==> src/rtl/mips_isa_pkg.sv <==
// Shared MIPS-subset ISA definitions: operation enum, opcodes, funct codes and field packers.
// Used by the encoder here and by the decoder elsewhere in the codebase.
package mips_isa_pkg;

  typedef enum logic [3:0] {
    OP_ADD  = 4'd0,
    OP_SUB  = 4'd1,
    OP_AND  = 4'd2,
    OP_OR   = 4'd3,
    OP_SLT  = 4'd4,
    OP_ADDI = 4'd5,
    OP_LW   = 4'd6,
    OP_SW   = 4'd7,
    OP_BEQ  = 4'd8,
    OP_BNE  = 4'd9,
    OP_J    = 4'd10,
    OP_JAL  = 4'd11
  } op_e;

  localparam logic [5:0] OPC_RTYPE = 6'h00;
  localparam logic [5:0] OPC_ADDI  = 6'h08;
  localparam logic [5:0] OPC_LW    = 6'h23;
  localparam logic [5:0] OPC_SW    = 6'h2B;
  localparam logic [5:0] OPC_BEQ   = 6'h04;
  localparam logic [5:0] OPC_BNE   = 6'h05;
  localparam logic [5:0] OPC_J     = 6'h02;
  localparam logic [5:0] OPC_JAL   = 6'h03;

  localparam logic [5:0] FUNCT_ADD = 6'h20;
  localparam logic [5:0] FUNCT_SUB = 6'h22;
  localparam logic [5:0] FUNCT_AND = 6'h24;
  localparam logic [5:0] FUNCT_OR  = 6'h25;
  localparam logic [5:0] FUNCT_SLT = 6'h2A;

  function automatic logic [31:0] pack_r(input logic [4:0] rs, input logic [4:0] rt,
                                         input logic [4:0] rd, input logic [5:0] funct);
    return {OPC_RTYPE, rs, rt, rd, 5'h00, funct};
  endfunction

  function automatic logic [31:0] pack_i(input logic [5:0] opc, input logic [4:0] rs,
                                         input logic [4:0] rt, input logic [15:0] imm);
    return {opc, rs, rt, imm};
  endfunction

  function automatic logic [31:0] pack_j(input logic [5:0] opc, input logic [25:0] target);
    return {opc, target};
  endfunction

endpackage

==> src/rtl/instr_enc_core.sv <==
// Combinational field packer: operation plus operand fields -> 32-bit instruction word.
// Illegal operations produce an all-zero word (NOP) and raise the illegal flag.
module instr_enc_core
  import mips_isa_pkg::*;
(
  input  logic [3:0]  op,
  input  logic [4:0]  rs,
  input  logic [4:0]  rt,
  input  logic [4:0]  rd,
  input  logic [15:0] imm,
  input  logic [25:0] target,
  output logic [31:0] word,
  output logic        illegal
);

  always_comb begin
    word    = '0;
    illegal = 1'b0;
    case (op)
      OP_ADD:  word = pack_r(rs, rt, rd, FUNCT_ADD);
      OP_SUB:  word = pack_r(rs, rt, rd, FUNCT_SUB);
      OP_AND:  word = pack_r(rs, rt, rd, FUNCT_AND);
      OP_OR:   word = pack_r(rs, rt, rd, FUNCT_OR);
      OP_SLT:  word = pack_r(rs, rt, rd, FUNCT_SLT);
      OP_ADDI: word = pack_i(OPC_ADDI, rs, rt, imm);
      OP_LW:   word = pack_i(OPC_LW, rs, rt, imm);
      OP_SW:   word = pack_i(OPC_SW, rs, rt, imm);
      OP_BEQ:  word = pack_i(OPC_BEQ, rs, rt, imm);
      OP_BNE:  word = pack_i(OPC_BNE, rs, rt, imm);
      OP_J:    word = pack_j(OPC_J, target);
      OP_JAL:  word = pack_j(OPC_JAL, target);
      default: illegal = 1'b1;
    endcase
  end

endmodule

==> src/rtl/instr_encoder.sv <==
// Instruction encoder: accepts encode requests and writes packed words to instruction memory.
// Optional macro INSTR_ENCODER_ILLEGAL_TRAP_EN turns illegal ops into a sticky error with no write.
module instr_encoder
  import mips_isa_pkg::*;
(
  input  logic        clk_i,
  input  logic        rst_i,
  input  logic        start_i,
  input  logic [31:0] base_addr_i,
  input  logic        in_valid_i,
  output logic        in_ready_o,
  input  logic [3:0]  op_i,
  input  logic [4:0]  rs_i,
  input  logic [4:0]  rt_i,
  input  logic [4:0]  rd_i,
  input  logic [15:0] imm_i,
  input  logic [25:0] target_i,
  output logic        mem_we_o,
  output logic [31:0] mem_addr_o,
  output logic [31:0] mem_data_o,
  input  logic        mem_ack_i,
  output logic [15:0] count_o,
  output logic        err_o,
  output logic        busy_o
);

  typedef enum logic [1:0] {IDLE, READY, WRITE} state_e;

  state_e      state_q, state_d;
  logic [31:0] addr_q, data_q;
  logic [15:0] count_q;
  logic        err_q;
  logic [31:0] enc_word;
  logic        enc_illegal;
  logic        ack, accept, emit;
  logic        unused_base;

  assign unused_base = ^base_addr_i[1:0];

  instr_enc_core u_core (
    .op      (op_i),
    .rs      (rs_i),
    .rt      (rt_i),
    .rd      (rd_i),
    .imm     (imm_i),
    .target  (target_i),
    .word    (enc_word),
    .illegal (enc_illegal)
  );

`ifdef INSTR_ENCODER_ILLEGAL_TRAP_EN
  assign emit = ~enc_illegal;
`else
  logic unused_illegal;
  assign unused_illegal = enc_illegal;
  assign emit = 1'b1;
`endif

  assign ack        = (state_q == WRITE) & mem_ack_i;
  assign in_ready_o = ~start_i & ((state_q == READY) | ack);
  assign accept     = in_valid_i & in_ready_o;

  always_comb begin
    state_d = state_q;
    if (start_i) begin
      state_d = READY;
    end else begin
      case (state_q)
        READY:   if (accept && emit) state_d = WRITE;
        // Ack with a new request chains straight into the next write.
        WRITE:   if (ack) state_d = (accept && emit) ? WRITE : READY;
        default: state_d = state_q;
      endcase
    end
  end

  always_ff @(posedge clk_i) begin
    if (rst_i) begin
      state_q <= IDLE;
      addr_q  <= '0;
      data_q  <= '0;
      count_q <= '0;
      err_q   <= 1'b0;
    end else begin
      state_q <= state_d;
      if (start_i) begin
        addr_q  <= {base_addr_i[31:2], 2'b00};
        count_q <= '0;
        err_q   <= 1'b0;
      end else begin
        if (ack) begin
          addr_q <= addr_q + 32'd4;
          if (count_q != '1) count_q <= count_q + 16'd1;
        end
        if (accept && emit) data_q <= enc_word;
        if (accept && !emit) err_q <= 1'b1;
      end
    end
  end

  assign mem_we_o   = (state_q == WRITE);
  assign busy_o     = (state_q == WRITE);
  assign mem_addr_o = addr_q;
  assign mem_data_o = data_q;
  assign count_o    = count_q;
  assign err_o      = err_q;

endmodule
==> config.mk <==
export PLATFORM = ihp-sg13g2
export DESIGN_NAME = instr_encoder
export DESIGN_NICKNAME = d
export VERILOG_FILES = /design/src/rtl/mips_isa_pkg.sv /design/src/rtl/instr_enc_core.sv /design/src/rtl/instr_encoder.sv
export SDC_FILE = /design/constraint.sdc
export NUM_CORES = 1
export LEC_CHECK = 0
export ABC_AREA = 0
export BUFFER_PORTS_ARGS = -buffer_cell sg13g2_buf_2
export CORE_MARGIN = 20
export CORE_UTILIZATION = 46
export DETAILED_ROUTE_END_ITERATION = 12
export GPL_ROUTABILITY_DRIVEN = 0
export GPL_TIMING_DRIVEN = 0
export PLACE_DENSITY = 0.77
export SLEW_MARGIN = 20
export SYNTH_ARGS = -nofsm -noshare
export SYNTH_HDL_FRONTEND = slang
export SYNTH_SLANG_ARGS = --single-unit
==> constraint.sdc <==
create_clock -name clk_i -period 1.3 [get_ports clk_i]
set_input_delay 0.26 -clock clk_i [delete_from_list [all_inputs] [get_ports clk_i]]
set_output_delay 0.26 -clock clk_i [all_outputs]
set_load 0.01 [all_outputs]
# ---- Yosys cells after proc, flatten, opt, wreduce, memory -nomap -nowiden
# Index checks and enable logic that the tools add are counted.
dict set report totals {
  reg_bits 82
  out_inout_bits 84
  elab_cells 48
}
dict set report op_classes {
  n_addsub 2
  eq_ne 18
  n_mux 8
  n_bitwise 5
  reduce_logical 9
}
# op n
set op_table {}
lappend op_table {{$pmux W32 S12} 1}
lappend op_table {{$mux W32} 2}
lappend op_table {{$add A32 B3 Y32 const B} 1}
lappend op_table {{$add A16 B1 Y16 const B} 1}
lappend op_table {{$eq A4 B3 Y1 const B} 4}
lappend op_table {{$eq A4 B4 Y1 const B} 4}
lappend op_table {{$ne A16 B16 Y1 const B} 1}
lappend op_table {{$eq A4 B2 Y1 const B} 2}
lappend op_table {{$mux W2} 3}
lappend op_table {{$reduce_and A3 Y1} 2}
lappend op_table {{$eq A4 B1 Y1 const B} 1}
lappend op_table {{$logic_not A4 Y1} 1}
lappend op_table {{$pmux W2 S2} 1}
lappend op_table {{$reduce_and A2 Y1} 2}
lappend op_table {{$reduce_bool A2 Y1} 2}
lappend op_table {{$and A1 B1 Y1} 3}
lappend op_table {{$ne A3 B2 Y1 const B} 1}
lappend op_table {{$ne A3 B3 Y1 const B} 1}
lappend op_table {{$reduce_bool A3 Y1} 1}
lappend op_table {{$eq A2 B1 Y1 const B} 1}
lappend op_table {{$eq A2 B2 Y1 const B} 1}
lappend op_table {{$ne A2 B1 Y1 const B} 1}
lappend op_table {{$ne A2 B2 Y1 const B} 1}
lappend op_table {{$reduce_or A2 Y1} 1}
lappend op_table {{other kinds (3)} 3}

# ---- Longest topological paths before layout
dict set report depth {
  ltp_word 9
  depth_mapped 8
  ltp_nobuf 5
}

# ---- By module
# Synthesis repeated with hierarchy kept, for this count alone.
dict set report hier_totals {
  cells_unflattened 584
  hier_area_um2 8826.2
}
# mod n_inst cells_each area_per_inst_um2 seq_area_each_um2
set modules_own_cells {}
lappend modules_own_cells {instr_encoder 1 473 7702.1 3919.1}
lappend modules_own_cells {instr_enc_core 1 111 1124.1 0.0}

# ---- Worst setup path before layout
# Ideal clock, no wire load.
dict set report synth_timing {
  kind {register -> register}
  from {register addr_q[15] (netlist: mem_addr_o[15])}
  to {register addr_q[31] (netlist: mem_addr_o[31])}
  setup_ps 128
  arrival_ps 1123
  t_required_ps 1172
  setup_slack_ps 48
  path_stages_with_launch 7
  synth_period_minus_slack_ps 1252
  cell_sequence {dfrbpq_1 -> nand4_1 -> or4_2 -> buf_4 -> nor4_2 -> xnor2_1 -> a21oi_1}
}
dict set report synth_between {
  elab_chain_cells 3
}
# element line_no
set synth_lines {}
lappend synth_lines {{start: declaration} instr_encoder.sv:30} ;# logic [31:0] addr_q, data_q;
lappend synth_lines {{start signal: assignment} instr_encoder.sv:87} ;# addr_q <= {base_addr_i[31:2], 2'b00};
lappend synth_lines {{start signal: assignment} instr_encoder.sv:92} ;# addr_q <= addr_q + 32'd4;
lappend synth_lines {{$add A32 B3 Y32} instr_encoder.sv:92}
lappend synth_lines {{$mux W32} instr_encoder.sv:91} ;# if (ack) begin
lappend synth_lines {{$mux W32} instr_encoder.sv:86} ;# if (start_i) begin
# No other way between the ends. The select of a mux whose other input is x is not followed.
# A chain may end at the register's enable or synchronous reset.

# ---- Worst setup path after layout
dict set report layout_timing {
  from {register addr_q[5] (netlist: mem_addr_o[5])}
  to {register addr_q[26] (netlist: mem_addr_o[26])}
}
# Same word-level chain as after synthesis.

==> metrics.md <==
| Metric | Value |
|---|---|
| Run status | complete, but fails checks |
| Failing checks | fanout limit, setup timing |
| Headroom to the max-slew limit | 0.852 |
| Synthesized area divided by synthesized cell count | 15.2 um^2 |
| Sequential cell area | 3890 um^2 |
| RSZ-0062 raised after global routing | yes |
| Worst Path Class, Setup | reg2reg |
| CTS max path bufs | 2 |
| Wire length of the first global-routing pass | 34,600 um |
| Dominant delay contributor by cell family on the critical path | simple AND/OR/NAND/NOR gates |
| Port Buffer Count | 170 |
| Ratio of routed vias to standard cells | 5.64 |
| Post-route insts no fill | 884 |
| Setup violators final | 2 |
| Worst setup slack after placement | -0.359 ns |
| Slew at the pin closest to its max-slew limit | 0.371 ns |
| Well tap count | 0 |
| Number of nets with antenna violations after routing | 0 |
| Yosys warns | 1 |
| Leak pwr | 453 nW |
| Number of placed instances, taps included | 851 |
| Top fanout value on the critical path | 7 |
| Final worst path period need | 1.31 ns |
| Wire length the detailed router placed on Metal2 | 12,300 um |
| Drt first-iter violations | 270 |
| Die H | 176 um |
| Final Hold Slack | 0.0998 ns |
| Wirelength, routed | 23,100 um |
| Cell area after synthesis | 8570 um^2 |
| Share of the cycle needed by the critical path after routing | 1.01 |
| Max-slew violations | 0 |
| Antenna violations before repair | 0 |
| Tot GR Track Use | 0.0985 |
| Post-DP HPWL | 18,900 um |
| Maximum resistive drop on vdd | 8140 uV |
| Area occupied by multi-input gates | 4200 um^2 |
| Worst-Skew Late Latency | 0.34 ns |
| Count of different cell masters after synthesis | 35 |
| Proportion of layout cells with a drive suffix above 1 | 0.293 |
| Chain of cells forming the critical path | nand2_2, or4_2, buf_8, buf_1, nor4_2, xnor2_1, a21oi_1 |
| Pre-Repair DR Iteration Count | 5 |
| IO Pins | 182 |
| Root buffer cell | sg13g2_buf_4 |
| CTS sink cnt | 79 |
| TritonCTS clock tree | done |
| Max-fanout violation count | 1 |
| Die Area | 31,100 um^2 |
| WL per Instance | 26.2 um |
| Buffers and inverters on the worst path | 2 |
| Number of buffers inserted by hold repair at cts | 0 |
| Net count of the finished layout | 983 |
| Metal4 Wirelength | 795 um |
| Fillers | 938 |
| Pin count of the biggest net entering global routing | 17 |
| Area growth from synthesis to final layout | 37.4% |
| Post-Layout Inst Area | 11,800 um^2 |
| Worst EP required | 1.51 ns |
| Number of synthesized register bits | 79 |
| CP max stage cell | sg13g2_or4_2 |
| Nature of the critical path endpoint | flop |
| Die width | 176 um |
| Overflow left after global routing | 0 |
| Detailed-route DRC error count | 0 |
| Crit path setup slack, layout | -0.0143 ns |
| Instance area after placement | 10,900 um^2 |
| Number of standard cells after synthesis | 565 |
| Effective utilization at floorplan | 0.477 |
| Metal3 Routed Length | 9990 um |
| Antenna cell count | 0 |
| Hold Crit Class | in2reg |
| Total power per unit cell area | 476 nW/um^2 |
| Post-CTS clock slew at the launch and capture registers of the worst setup and hold paths | 0.03 ns |
| Highest metal layer with signal wires | Metal5 |
| Total power consumption of the routed design | 5.61 mW |
| Sequential-to-total area share from yosys stat | 0.452 |
| Highest achievable clock rate | 761 MHz |
| Number of H-tree levels | 4 |
| Number of placement rows | 35 |
| Endpoint arrival time on the critical path | 1.53 ns |
| TritonCTS Buffers | 17 |
| CP startpoint kind | flop |
| Clock Skews | 0.00557 ns |
| Maximum Capacitance Violations | 0 |
| Hold Fails Final Rpt | 0 |
| Vias in the first global route | 4,958 |
| Area of the placeable core | 18,000 um^2 |
| Routed vias | 4,990 |
| Stage delay of the slowest cell on the critical path | 0.29 ns |
==> metal layers <==
metal | vias up | track usage
Metal2 | 2265 | 0.253
Metal1 | 2571 | -
Metal4 | 5 | 0.00175
Metal5 | - | 0
Metal3 | 149 | 0.151
==> layout by cell type (no fill, tap or decap), types with 14 or more instances in the layout <==
cell type and n:
sg13g2_buf_2 184, sg13g2_tiehi 79, sg13g2_buf_1 71, sg13g2_dfrbpq_1 68
sg13g2_nor2_1 61, sg13g2_nand2_1 51, sg13g2_o21ai_1 50, sg13g2_a21oi_1 40
sg13g2_nor3_1 34, sg13g2_xnor2_1 30, sg13g2_inv_1 27, sg13g2_nand3_1 23
sg13g2_buf_8 23, sg13g2_a221oi_1 19, sg13g2_nor4_2 14
==> worst register-to-register path, stage by stage, from the launching register on <==
cell	delay [ns]
sg13g2_dfrbpq_1	0.23
sg13g2_nand2_2	0.17
sg13g2_or4_2	0.29
sg13g2_buf_8	0.10
sg13g2_buf_1	0.07
sg13g2_nor4_2	0.14
sg13g2_xnor2_1	0.12
sg13g2_a21oi_1	0.08
==> cells by family after synthesis <==
kind of cell / share of synthesized area
other: 0.00169
XOR/XNOR: 0.0610
buffers and inverters: 0.0710
flip-flops: 0.452
AND/OR/NAND/NOR: 0.244
multiplexers: 0.0212
AO/OA/AOI/OAI: 0.150
==> cell type report <==
cell class              instances  share of cell area
multi-input cells             405               0.357
flip-flops and latches         79               0.330
repair buffers                222               0.174
tie cells                      83              0.0512
plain buffers                  50              0.0402
clock buffers                  17              0.0333
inverters                      27              0.0129
clock inverters                 1            0.000462
==> sequential cells by signal, indices dropped and copies added, names as in the netlist <==
| signal | flops |
|---|---|
| mem_addr_o | 30 |
| mem_data_o | 31 |
| count_o | 16 |
| state_q | 2 |
==> cell usage after synthesis <==
cell / number / area (um^2)
sg13g2_tiehi: 1 / 7.26
sg13g2_a21oi_1: 41 / 372
sg13g2_xor2_1: 6 / 87.1
sg13g2_or2_2: 1 / 10.9
sg13g2_mux2_1: 10 / 181
sg13g2_dfrbpq_1: 79 / 3870
sg13g2_o21ai_1: 50 / 454
sg13g2_nand2b_1: 2 / 18.1
sg13g2_nor3_2: 1 / 16.3
sg13g2_and3_1: 2 / 25.4
sg13g2_inv_4: 1 / 10.9
sg13g2_nand3_1: 23 / 209
sg13g2_nor4_2: 8 / 174
sg13g2_buf_2: 13 / 118
sg13g2_a22oi_1: 12 / 130
sg13g2_xnor2_1: 30 / 435
sg13g2_nor3_1: 40 / 363
sg13g2_a221oi_1: 19 / 276
sg13g2_buf_1: 34 / 247
sg13g2_buf_8: 2 / 47.2
sg13g2_nand3b_1: 4 / 50.8
sg13g2_and2_1: 10 / 90.7
sg13g2_nor2b_1: 4 / 36.3
sg13g2_or2_1: 3 / 27.2
sg13g2_a21o_1: 4 / 50.8
sg13g2_inv_1: 26 / 142
sg13g2_or3_1: 2 / 25.4
sg13g2_nor4_1: 7 / 76.2
sg13g2_buf_4: 3 / 43.5
sg13g2_tielo: 1 / 7.26
sg13g2_nand2_1: 54 / 392
sg13g2_nor2_1: 62 / 450
sg13g2_or4_1: 2 / 29.0
sg13g2_nand4_1: 7 / 76.2
sg13g2_or4_2: 1 / 16.3
==> report_power, final <==
part           internal [mW]  total, mW  switching [mW]
Combinational          0.264      0.587           0.323
Sequential              3.41       3.46          0.0544
Clock                  0.929       1.56           0.629
==> what timing repair did <==
item | 4_1_cts | 5_1_grt
hold endpoints to repair | 0 | 0
pin swaps | 14 | 17
setup buffers | 6 | 11
resized for setup | 21 | 37
endpoints found under the setup margin | 50 | 57
==> through the flow <==
stage	util	TNS (ns)
2_1_floorplan	-	0
3_3_place_gp	0.595	-4.70
3_5_place_dp	0.609	-14.13
4_1_cts	0.638	0
5_1_grt	0.655	-0.671
6_report	0.655	-0.0169
==> worst paths after layout <==
check,from,cells after the start,end,slack [ns]
max,mem_addr_o[5]$_SDFFE_PP0P_,7,mem_addr_o[26]$_SDFFE_PP0P_,-0.01
min,base_addr_i[24],3,mem_addr_o[24]$_SDFFE_PP0P_,0.1
max reg2reg,mem_addr_o[5]$_SDFFE_PP0P_,7,mem_addr_o[26]$_SDFFE_PP0P_,-0.01
min reg2reg,mem_data_o[29]$_SDFFE_PP0P_,2,mem_data_o[29]$_SDFFE_PP0P_,0.31
(Power assumes the default switching activity.)
